<file path="src/rtl/uart_rx_fifo.sv">
// Receive FIFO behind a UART byte receiver: edge-detects the receiver's
// done strobe, stores {frame_error, byte} entries, and pops them on request
// with a one-cycle valid pulse. Tracks a sticky overflow flag and a
// saturating count of error-tagged entries.
module uart_rx_fifo #(
  parameter int unsigned DEPTH = 16,
  parameter int unsigned CNT_W = 5
) (
  input  logic             clk,
  input  logic             rstN,
  input  logic             rxDone,
  input  logic             rxErr,
  input  logic [7:0]       rxByte,
  input  logic             rdEn,
  input  logic             clrOverflow,
  output logic [7:0]       rdData,
  output logic             rdErr,
  output logic             rdValid,
  output logic             empty,
  output logic             full,
  output logic [CNT_W-1:0] count,
  output logic             overflow,
  output logic [7:0]       errCount
);

  localparam int unsigned PTR_W = $clog2(DEPTH);
  localparam int unsigned ENT_W = 9;

  logic             rx_done_q, rx_done_d;
  logic             rx_arm_q, rx_arm_d;
  logic [PTR_W-1:0] wr_ptr_q, wr_ptr_d;
  logic [PTR_W-1:0] rd_ptr_q, rd_ptr_d;
  logic [CNT_W-1:0] count_q, count_d;
  logic             overflow_q, overflow_d;
  logic [7:0]       err_cnt_q, err_cnt_d;
  logic [7:0]       rd_data_q, rd_data_d;
  logic             rd_err_q, rd_err_d;
  logic             rd_valid_q, rd_valid_d;

  logic             wr_c, rd_c, push_c, drop_c, empty_c, full_c;
  logic [ENT_W-1:0] rd_ent_c;
  logic [ENT_W-1:0] mem_q [DEPTH];

  // Next-state: edge detect, push/pop arbitration, occupancy and flags
  always_comb begin
    rx_done_d  = rxDone;
    rx_arm_d   = rx_arm_q | ~rxDone;
    wr_ptr_d   = wr_ptr_q;
    rd_ptr_d   = rd_ptr_q;
    count_d    = count_q;
    overflow_d = overflow_q;
    err_cnt_d  = err_cnt_q;
    rd_data_d  = rd_data_q;
    rd_err_d   = rd_err_q;
    rd_valid_d = 1'b0;

    empty_c  = (count_q == '0);
    full_c   = (count_q == CNT_W'(DEPTH));
    // rx_arm_q suppresses a strobe that was already high when reset released
    wr_c     = rxDone & ~rx_done_q & rx_arm_q;
    rd_c     = rdEn & ~empty_c;
    push_c   = wr_c & (~full_c | rd_c);
    drop_c   = wr_c & full_c & ~rd_c;
    rd_ent_c = mem_q[rd_ptr_q];

    if (push_c) wr_ptr_d = wr_ptr_q + PTR_W'(1);
    if (rd_c)   rd_ptr_d = rd_ptr_q + PTR_W'(1);

    case ({push_c, rd_c})
      2'b10:   count_d = count_q + CNT_W'(1);
      2'b01:   count_d = count_q - CNT_W'(1);
      default: count_d = count_q;
    endcase

    if (drop_c)           overflow_d = 1'b1;
    else if (clrOverflow) overflow_d = 1'b0;

    if (push_c && rxErr && (err_cnt_q != 8'hFF)) err_cnt_d = err_cnt_q + 8'd1;

    if (rd_c) begin
      rd_valid_d = 1'b1;
      rd_data_d  = rd_ent_c[7:0];
      rd_err_d   = rd_ent_c[8];
    end
  end

  // Control/status registers with synchronous active-low reset
  always_ff @(posedge clk) begin
    if (!rstN) begin
      rx_done_q  <= 1'b0;
      rx_arm_q   <= ~rxDone;
      wr_ptr_q   <= '0;
      rd_ptr_q   <= '0;
      count_q    <= '0;
      overflow_q <= 1'b0;
      err_cnt_q  <= 8'h00;
      rd_data_q  <= 8'h00;
      rd_err_q   <= 1'b0;
      rd_valid_q <= 1'b0;
    end else begin
      rx_done_q  <= rx_done_d;
      rx_arm_q   <= rx_arm_d;
      wr_ptr_q   <= wr_ptr_d;
      rd_ptr_q   <= rd_ptr_d;
      count_q    <= count_d;
      overflow_q <= overflow_d;
      err_cnt_q  <= err_cnt_d;
      rd_data_q  <= rd_data_d;
      rd_err_q   <= rd_err_d;
      rd_valid_q <= rd_valid_d;
    end
  end

  // Entry storage; contents are don't-care until written, so no reset
  always_ff @(posedge clk) begin
    if (rstN && push_c) mem_q[wr_ptr_q] <= {rxErr, rxByte};
  end

  assign rdData   = rd_data_q;
  assign rdErr    = rd_err_q;
  assign rdValid  = rd_valid_q;
  assign count    = count_q;
  assign overflow = overflow_q;
  assign errCount = err_cnt_q;
  assign empty    = empty_c;
  assign full     = full_c;

endmodule

</file>
<file path="config.mk">
export PLATFORM = ihp-sg13g2
export DESIGN_NAME = uart_rx_fifo
export DESIGN_NICKNAME = d
export VERILOG_FILES = /design/src/rtl/uart_rx_fifo.sv
export SDC_FILE = /design/constraint.sdc
export NUM_CORES = 1
export LEC_CHECK = 0
export BUFFER_PORTS_ARGS = -buffer_cell sg13g2_buf_4
export CORE_MARGIN = 35
export CORE_UTILIZATION = 30
export DETAILED_ROUTE_END_ITERATION = 8
export PLACE_DENSITY = 0.52
export SYNTH_ARGS = -nofsm -noshare
export SYNTH_HDL_FRONTEND = slang
export SYNTH_SLANG_ARGS = --single-unit
</file>
<file path="constraint.sdc">
create_clock -name clk -period 2 [get_ports clk]
set_input_delay 0.2 -clock clk [delete_from_list [all_inputs] [get_ports clk]]
set_output_delay 0.2 -clock clk [all_outputs]
set_load 0.05 [all_outputs]
</file>
==> results.sh, run 1 <==
export IMPL_final_cell_mix="178 x dfrbpq_1, 178 x tiehi, 155 x mux2_1"
export IMPL_ir_drop_v=0.00449
export IMPL_nWellTaps=0
export IMPL_antenna_diode_count=0
export IMPL_drcViolationCount=0
export IMPL_seq_area_frac_synth_pct=54.9
export IMPL_gp_congestion=0.477
export IMPL_worst_pin_slew_ps=449
export IMPL_insertion_delay_ps=370
export IMPL_routedWlPerCell_microns=32.3
export IMPL_vias_per_cell=5.76
export IMPL_syn_area_sq_um=15900
export IMPL_path_clk_slew_ps=30
export IMPL_tns_ps=0
export IMPL_crit_top_cell="buf_1"
export IMPL_crit_required_ps=2250
export IMPL_drt_iter0_markers=205
export IMPL_top_level_ports=40
export IMPL_crit_type="in2reg"
export IMPL_start_kind="primary input"
export IMPL_grt_max_degree=17
export IMPL_reg2reg_setup_slack_ps=440
export IMPL_path_max_fanout=7
export IMPL_grtUsageTotal_pct=4.41
export IMPL_power_density_nw_per_um2=545
export IMPL_cpPeakStageDelay_ps=360
export IMPL_cts_tree="built"
export IMPL_setup_viol=0
export IMPL_worstPathCellList="dlygate4sd3_1, buf_4, nand3b_1, buf_1, a21o_2, nor4_1, buf_1, buf_1, mux2_1"
export IMPL_postLayoutSetupSlackWorst_ps=394
export IMPL_antenna_found_initial=0
export IMPL_synth_seq_cells=178
export IMPL_cts_num_sinks=178
export IMPL_drv_fanout=1
export IMPL_fp_coreArea_sq_um=52100
export IMPL_fin_nets=912
export IMPL_status="finished, violations left"
export IMPL_synth_main_ff_cell="dfrbpq_1"
export IMPL_slew_headroom_pct=82.1
export IMPL_crit_end="mem_q[3][3]"
export IMPL_whs_ps=31.8
export IMPL_period_minus_slack_ps=1610
export IMPL_max_cap_violations=0
export IMPL_multi_input_area_sq_um=6200
export IMPL_seq_area_sq_um=8720
export IMPL_routed_wl_microns=29400
export IMPL_r2r_end="mem_q[3][3]"
export IMPL_drive_gt1_share_pct=15.7
export IMPL_syn_area_per_cell_sq_um=25.7
export IMPL_fin_util_pct=36.8
export IMPL_die_area_sq_um=90000
export IMPL_max_freq_ghz=0.623
export IMPL_ys_warnings_count=1
export IMPL_arrival_ps=1860
export IMPL_root_buffer="buf_8"
export IMPL_start_util_pct=30.4
export IMPL_crit_start="rxDone"
export IMPL_grt_pass1_wl_microns=44700
export IMPL_netlist_instances=618
export IMPL_firstDrtPassIters=4
export IMPL_skew_ps=4.89
export IMPL_htree_levels=5
export IMPL_worstHoldPathType="in2reg"
export IMPL_ctsLongestPathBuffers=3
export IMPL_rsz0062_at_grt="no"
export IMPL_post_route_period_util_pct=80.3
export IMPL_yosysUniqueCellTypes=37
export IMPL_crit_path_end_kind="flop"
export IMPL_cp_slowest_cell="dlygate4sd3_1"
export IMPL_num_vias=5241
export IMPL_nFillCells=3204
export IMPL_violations="max-fanout violations"
export IMPL_first_global_vias=5850
export IMPL_die_width_microns=300
export IMPL_place_ws_ps=376
export IMPL_area_growth_pct=20.8
export IMPL_finalHoldViolCount=0
export IMPL_p_leak_nw=2170
export IMPL_rr_startpoint="count[2]"
export IMPL_detailed_place_hpwl_microns=21700
export IMPL_final_area_sq_um=19200
export IMPL_r2r_cells=7
export IMPL_place_area_sq_um=17500
export IMPL_numCtsBuffers=49
export IMPL_rows=60
export IMPL_die_h_microns=300
export IMPL_final_max_slew_viol_count=0
export IMPL_grt_overflow_total=0
export IMPL_port_buffers=39
export IMPL_ant_nets=0
[stage by stage]
stage          std cells  power, mW
6_report             910       10.5
4_1_cts              908       10.5
2_1_floorplan        795       6.59
3_5_place_dp         841       6.93
5_1_grt              910       10.8
3_3_place_gp         841       6.93
[synth_stat cells (7+ instances only)]
cell	instances	area (sq um)
a21oi_1	10	90.7
a21oi_2	10	145
and2_1	10	90.7
buf_1	27	196
buf_2	14	127
buf_4	10	145
buf_8	15	354
dfrbpq_1	178	8720
inv_1	14	76.2
mux2_1	155	2810
mux4_1	45	1710
nand2_1	17	123
nand2_2	9	98.0
nand3_1	9	81.6
nand4_1	7	76.2
nor2_1	20	145
nor3_2	10	163
nor4_1	7	76.2
or4_1	7	102
[layout make-up]
type | count | area share (%)
Inverter | 15 | 0.435
Clock inverter | 14 | 0.397
Sequential cell | 178 | 45.5
Clock buffer | 49 | 7.84
Tie cell | 178 | 6.73
Multi-Input combinational cell | 357 | 32.3
Timing Repair Buffer | 119 | 6.81
[worst min path at each step]
stage                    from  slack [ps]  depth (start not counted)          end
finish              rxByte[7]          30                          2  mem_q[0][7]
global route        rxByte[2]           4                          2  mem_q[4][2]
CTS                 rxByte[6]           4                          2  mem_q[0][6]
detailed placement  rdData[7]         290                          2    rdData[7]
global placement    rdData[5]         290                          2    rdData[5]
floorplan              rxDone         270                          1     rx_arm_q
[routing by layer]
layer,up-vias,wire length (microns),track usage (%)
Metal5,-,0,0
Metal1,2819,-,-
Metal2,2395,15400,10.4
Metal3,27,13900,7.52
Metal4,0,121,0
[registers in the layout, summed over array words and instances (netlist names)]
| name | count |
|---|---|
| mem_q | 144 |
| errCount | 8 |
| rdData | 8 |
| count | 5 |
| rd_ptr_q | 4 |
| wr_ptr_q | 4 |
| overflow | 1 |
| rdErr | 1 |
| rdValid | 1 |
| rx_arm_q | 1 |
| rx_done_q | 1 |
[critical path, delay by kind of cell]
| kind | cells | cell delay (ps) |
|---|---|---|
| buf+inv | 5 | 1000 |
| simple gates | 2 | 240 |
| mux | 1 | 210 |
| compound gates | 1 | 190 |
[cells by family (layout without fill, tap and decap cells)]
logic type,Yosys count,after routing,share of synthesized area (%)
muxes,200,200,28.5
DFF,178,178,54.9
and+or+nand+nor,119,119,7.69
buffers and inverters,82,197,5.99
AOI/OAI and AO/OA,35,35,2.57
xor gates and xnor gates,3,3,0.274
other,1,178,0.0457
[power breakdown]
group	switching [mW]	total, mW	internal (mW)
logic	0.780	1.56	0.776
registers	0.138	5.31	5.18
clock network	1.20	3.59	2.39
total	2.12	10.5	8.35
[repair_timing]
item	in CTS	in global routing
endpoints found under the hold margin	5	2
setup buffers	0	0
hold buffers	4	2
resized for setup	0	0
No activity file was read; power rests on OpenSTA's default activity.
==> run 2, diff against run 1 <==
ABC_AREA = 1   (was unset)
clock period = 1.59 ns   (was 2 ns; I/O delays follow)
==> results.sh, run 2 <==
export IMPL_status="finished, violations left"
export IMPL_violations="max-fanout violations"
export IMPL_fp_coreArea_sq_um=50600
export IMPL_gp_congestion=0.479
export IMPL_insertion_delay_ps=380
export IMPL_hold_path_end="mem_q[11][2]"
export IMPL_final_max_slew_viol_count=0
export IMPL_p_comb_share_pct=14.1
export IMPL_drt_iter0_markers=280
export IMPL_multi_input_area_sq_um=5560
export IMPL_num_vias=6859
export IMPL_detailed_place_hpwl_microns=24700
export IMPL_rr_startpoint="count[1]"
export IMPL_routed_wl_microns=32600
export IMPL_top_level_ports=40
export IMPL_synth_main_ff_cell="dfrbpq_1"
export IMPL_crit_type="in2reg"
export IMPL_ys_warnings_count=1
export IMPL_slew_headroom_pct=87.6
export IMPL_cpPeakStageDelay_ps=350
export IMPL_synth_seq_cells=178
export IMPL_netlist_instances=919
export IMPL_place_ws_ps=36.3
export IMPL_die_area_sq_um=88300
export IMPL_setup_viol=0
export IMPL_drv_fanout=1
export IMPL_tns_ps=0
export IMPL_die_h_microns=297
export IMPL_yosysTopAreaCellShare_pct=56.4
export IMPL_start_kind="primary input"
export IMPL_r2r_cells=9
export IMPL_finalPower_mw=13.0
export IMPL_routedWlPerCell_microns=26.1
export IMPL_drive_gt1_share_pct=12.9
export IMPL_worstHoldPathType="in2reg"
export IMPL_worstPathCellList="dlygate4sd3_1, buf_4, nand3b_1, a21oi_2, nand3_1, nor2_1, nand2_1, buf_8, buf_1, o21ai_1"
export IMPL_die_width_microns=297
export IMPL_p_seq_share_pct=51.2
export IMPL_path_max_fanout=7
export IMPL_ir_drop_v=0.0109
export IMPL_postLayoutSetupSlackWorst_ps=81.1
export IMPL_yosys_area_top_type="dfrbpq_1"
export IMPL_post_route_period_util_pct=94.9
export IMPL_power_internal_mw=10.2
export IMPL_drcViolationCount=0
export IMPL_skew_ps=7.65
export IMPL_fin_nets=1253
export IMPL_r2r_end="mem_q[12][7]"
export IMPL_reg2reg_setup_slack_ps=110
export IMPL_ctsLongestPathBuffers=3
export IMPL_nFillCells=3258
export IMPL_period_minus_slack_ps=1510
export IMPL_crit_required_ps=1830
export IMPL_cp_slowest_cell="dlygate4sd3_1"
export IMPL_htree_levels=5
export IMPL_power_density_nw_per_um2=684
export IMPL_worst_pin_slew_ps=311
export IMPL_firstDrtPassIters=4
export IMPL_route_layer_metal2_wl_microns=16100
export IMPL_yosysUniqueCellTypes=34
export IMPL_final_cell_mix="189 x o21ai_1, 183 x nand2_1, 178 x tiehi"
export IMPL_vias_per_cell=5.48
export IMPL_grt_pass1_wl_microns=49600
export IMPL_clkPwrFrac_pct=34.6
export IMPL_rows=59
export IMPL_dr_wl_metal4_microns=394
export IMPL_nWellTaps=0
export IMPL_power_switching_mw=2.81
export IMPL_largest_reg_flops=144
export IMPL_cts_num_sinks=178
export IMPL_antenna_diode_count=0
export IMPL_power_switching_share_pct=21.5
export IMPL_max_cap_violations=0
export IMPL_final_common_cell="o21ai_1"
export IMPL_port_buffers=39
export IMPL_grtUsageTotal_pct=4.83
export IMPL_ant_nets=0
export IMPL_hp_start="rxByte[2]"
export IMPL_first_global_vias=7202
export IMPL_crit_path_end_kind="flop"
export IMPL_start_util_pct=30.6
export IMPL_grt_overflow_total=0
export IMPL_seq_area_frac_synth_pct=56.4
export IMPL_synth_commonest_cells="191 x nand2_1, 189 x o21ai_1, 178 x dfrbpq_1, 59 x nand3_1, 47 x nand2b_1"
export IMPL_synth_most_common_cell="nand2_1"
export IMPL_synth_area_leaders="dfrbpq_1 56%, o21ai_1 11%, nand2_1 9.0%"
export IMPL_syn_area_sq_um=15500
export IMPL_syn_area_per_cell_sq_um=16.8
export IMPL_regMostFlops="mem_q"
export IMPL_area_growth_pct=23.2
export IMPL_root_buffer="buf_8"
export IMPL_path_clk_slew_ps=30
export IMPL_p_leak_nw=2060
export IMPL_max_freq_ghz=0.663
export IMPL_numCtsBuffers=49
export IMPL_grt_max_degree=17
export IMPL_rsz0062_at_grt="yes"
export IMPL_arrival_ps=1750
export IMPL_seq_area_sq_um=8720
export IMPL_hold_depth=3
export IMPL_antenna_found_initial=0
export IMPL_finalHoldViolCount=0
export IMPL_wl_metal3_microns=16000
export IMPL_cts_tree="built"
[run 2: cell types whose count changed after synthesis, moves of 32 or more]
cell / previous run / this run
nand3_1: 9 / 59
mux2_1: 155 / 1
o21ai_1: 6 / 189
nand2_1: 17 / 191
a21oi_1: 10 / 42
mux4_1: 45 / 0
nand2b_1: 5 / 47
[run 2: per-stage QoR]
stage | instances | utilization [%] | hold WS, ps | cell area (sq um)
after floorplan | 1096 | - | 224 | 16800
after global placement | 1181 | 34.2 | 276 | 17300
after detailed placement | 1181 | 34.2 | 279 | 17300
after CTS | 1249 | 37.5 | 33.0 | 19000
after global routing | 1251 | 37.7 | 32.5 | 19100
final | 1251 | 37.7 | 57.1 | 19100
[run 2: logic make-up (layout without fill, tap and decap cells)]
logic type / Yosys count / count (layout) / synth area share [%]
simple gates: 364 / 364 / 19.1
compound gates: 260 / 260 / 16.0
flops: 178 / 178 / 56.4
buf+inv: 109 / 264 / 7.89
xor+xnor: 6 / 6 / 0.563
other cells: 1 / 178 / 0.0469
mux: 1 / 1 / 0.117
[run 2: critical path: cells and delay by family]
kind / cells / cell delay (ps)
compound gates: 2 / 240
buf+inv: 4 / 670
simple gates: 4 / 690
[run 2: area by class of cell]
class,instances,share of cell area (%)
Tie cell,178,6.78
Clock inverter,14,0.400
Inverter,39,1.18
Sequential cell,178,45.8
Timing Repair Buffer,162,8.86
Multi-Input combinational cell,631,29.1
Clock buffer,49,7.89
[run 2: per-layer routing]
metal | global-route usage, % | up-vias | share of wire (%)
Metal5 | 0 | - | 0
Metal4 | 0.0142 | 0 | 1.2
Metal3 | 8.77 | 62 | 49
Metal2 | 10.7 | 3092 | 50
Metal1 | - | 3705 | -
[run 2: worst max path at each step]
stage	start	end	slack (ps)	depth (start not counted)
4_1_cts	count[1]	mem_q[13][1]	30	10
6_report	rxDone	mem_q[12][7]	80	10
3_3_place_gp	rxDone	mem_q[15][5]	80	10
3_5_place_dp	rxDone	mem_q[13][1]	40	10
2_1_floorplan	count[0]	mem_q[1][7]	120	12
5_1_grt	rxDone	mem_q[12][7]	-70	10
[run 2: power groups by stage]
stage / Combinational, mW / Sequential, mW / Clock (mW)
after floorplan: 1.00 / 6.87 / 0
after global placement: 1.85 / 6.72 / 0
after detailed placement: 1.84 / 6.73 / 0
after CTS: 1.86 / 6.68 / 4.56
after global routing: 2.06 / 6.70 / 4.76
final: 1.84 / 6.68 / 4.51
[run 2: timing repair]
item	in CTS	in global routing
hold buffers	5	0
setup buffers	0	2
gates resized for setup	0	15
setup endpoints to repair	0	92
hold endpoints to repair	5	0
==> run 3, diff against run 2 <==
ABC_AREA = unset   (was 1)
==> results.sh, run 3 (synthesis results as in run 1) <==
export IMPL_routedWlPerCell_microns=31.3
export IMPL_root_buffer="buf_8"
export IMPL_finalHoldViolCount=0
export IMPL_die_h_microns=300
export IMPL_largest_reg_flops=144
export IMPL_drt_iter0_markers=154
export IMPL_drv_fanout=1
export IMPL_final_max_slew_viol_count=0
export IMPL_fin_nets=931
export IMPL_crit_path_end_kind="primary output"
export IMPL_worst_pin_slew_ps=362
export IMPL_post_route_period_util_pct=91.1
export IMPL_nWellTaps=0
export IMPL_r2r_cells=7
export IMPL_num_vias=5301
export IMPL_rows=60
export IMPL_setup_viol=0
export IMPL_die_width_microns=300
export IMPL_crit_required_ps=1430
export IMPL_grt_pass1_wl_microns=43500
export IMPL_antenna_found_initial=0
export IMPL_path_clk_slew_ps=30
export IMPL_path_max_fanout=7
export IMPL_tns_ps=0
export IMPL_grt_overflow_total=0
export IMPL_power_density_nw_per_um2=677
export IMPL_gp_congestion=0.478
export IMPL_skew_ps=7.04
export IMPL_violations="max-fanout violations"
export IMPL_area_growth_pct=22.7
export IMPL_antenna_diode_count=0
export IMPL_start_kind="flop"
export IMPL_ir_drop_v=0.00932
export IMPL_drcViolationCount=0
export IMPL_routed_wl_microns=29000
export IMPL_place_area_sq_um=17700
export IMPL_p_leak_nw=2160
export IMPL_rr_startpoint="count[2]"
export IMPL_cts_num_sinks=178
export IMPL_slew_headroom_pct=85.6
export IMPL_insertion_delay_ps=370
export IMPL_ant_nets=0
export IMPL_grtUsageTotal_pct=4.28
export IMPL_max_cap_violations=0
export IMPL_grt_util_metal3_pct=7.44
export IMPL_ctsLongestPathBuffers=3
export IMPL_htree_levels=5
export IMPL_port_buffers=39
export IMPL_max_freq_ghz=0.691
export IMPL_final_cell_mix="178 x dfrbpq_1, 178 x tiehi, 155 x mux2_1"
export IMPL_crit_type="reg2out"
export IMPL_fp_coreArea_sq_um=52100
export IMPL_hold_depth=4
export IMPL_status="finished, violations left"
export IMPL_top_level_ports=40
export IMPL_numCtsBuffers=49
export IMPL_grt_busiest_layer="Metal2"
export IMPL_grt_max_degree=17
export IMPL_final_area_sq_um=19500
export IMPL_vias_per_cell=5.71
export IMPL_start_util_pct=30.4
export IMPL_firstDrtPassIters=4
export IMPL_drive_gt1_share_pct=16.4
export IMPL_r2r_end="mem_q[9][4]"
export IMPL_hp_start="rdEn"
export IMPL_nFillCells=3186
export IMPL_period_minus_slack_ps=1450
export IMPL_regMostFlops="mem_q"
export IMPL_die_area_sq_um=90000
export IMPL_worstHoldPathType="in2reg"
export IMPL_grt_use_metal2_pct=9.88
export IMPL_detailed_place_hpwl_microns=21500
export IMPL_first_global_vias=5817
export IMPL_cts_tree="built"
export IMPL_arrival_ps=1290
export IMPL_fin_util_pct=37.4
export IMPL_whs_ps=103
export IMPL_reg2reg_setup_slack_ps=140
export IMPL_grtUsagemetal4_pct=0
export IMPL_hold_path_end="rdValid"
==> run 3: cell types whose count changed in the layout (fill, tap and decap cells not counted), moves of 20 or more <==
cell | before | now
o21ai_1 | 189 | 6
nand2_1 | 183 | 17
inv_1 | 48 | 28
nand3_1 | 59 | 9
a21oi_1 | 42 | 10
nand2b_1 | 47 | 5
mux4_1 | 0 | 45
mux2_1 | 1 | 155
==> run 3: critical path, stage by stage, from the launching register on <==
cell,delay (ps)
dfrbpq_1,230
nor4_2,200
buf_1,170
nand2_1,130
inv_1,60
buf_4,130
==> run 3: worst max path at each step <==
stage               depth (start not counted)      from           end  slack (ps)
global placement                            6  count[2]     rdData[6]         150
CTS                                         5  count[2]          full          30
floorplan                                   8  count[0]  mem_q[12][0]         190
finish                                      5  count[2]          full         140
detailed placement                          6  count[2]     rdData[6]         150
global route                                5  count[2]          full          -3
==> run 3: power breakdown <==
part	internal [mW]	switching (mW)
sequential	6.51	0.155
combinational	1.03	0.996
clock	3.01	1.49
total	10.6	2.64
==> run 3: layout make-up <==
type | count | area (sq um) | area share (%)
Sequential cell | 178 | 8720 | 44.8
Multi-Input combinational cell | 357 | 6200 | 31.8
Timing Repair Buffer | 138 | 1600 | 8.23
Clock buffer | 49 | 1500 | 7.72
Tie cell | 178 | 1290 | 6.63
Inverter | 15 | 83.5 | 0.429
Clock inverter | 14 | 76.2 | 0.391
==> run 3: through the flow <==
stage               power [mW]  std cells  worst slack [ps]
floorplan                 8.29        795               190
global placement          8.75        853               148
detailed placement        8.75        853               147
CTS                       13.3        928              27.8
global route              13.6        929             -2.84
finish                    13.2        929               142
==> run 3: what timing repair did <==
| item | 4_1_cts | 5_1_grt |
|---|---|---|
| setup buffers | 0 | 1 |
| hold buffers | 12 | 0 |
| endpoints found under the hold margin | 37 | 0 |
| endpoints found under the setup margin | 0 | 1 |
| resized for setup | 0 | 1 |
==> run 3: layer usage <==
layer	up-vias	routed length [microns]	share of wire (%)
Metal4	0	89	0.31
Metal5	-	0	0
Metal2	2405	15000	52
Metal1	2868	-	-
Metal3	28	13900	48
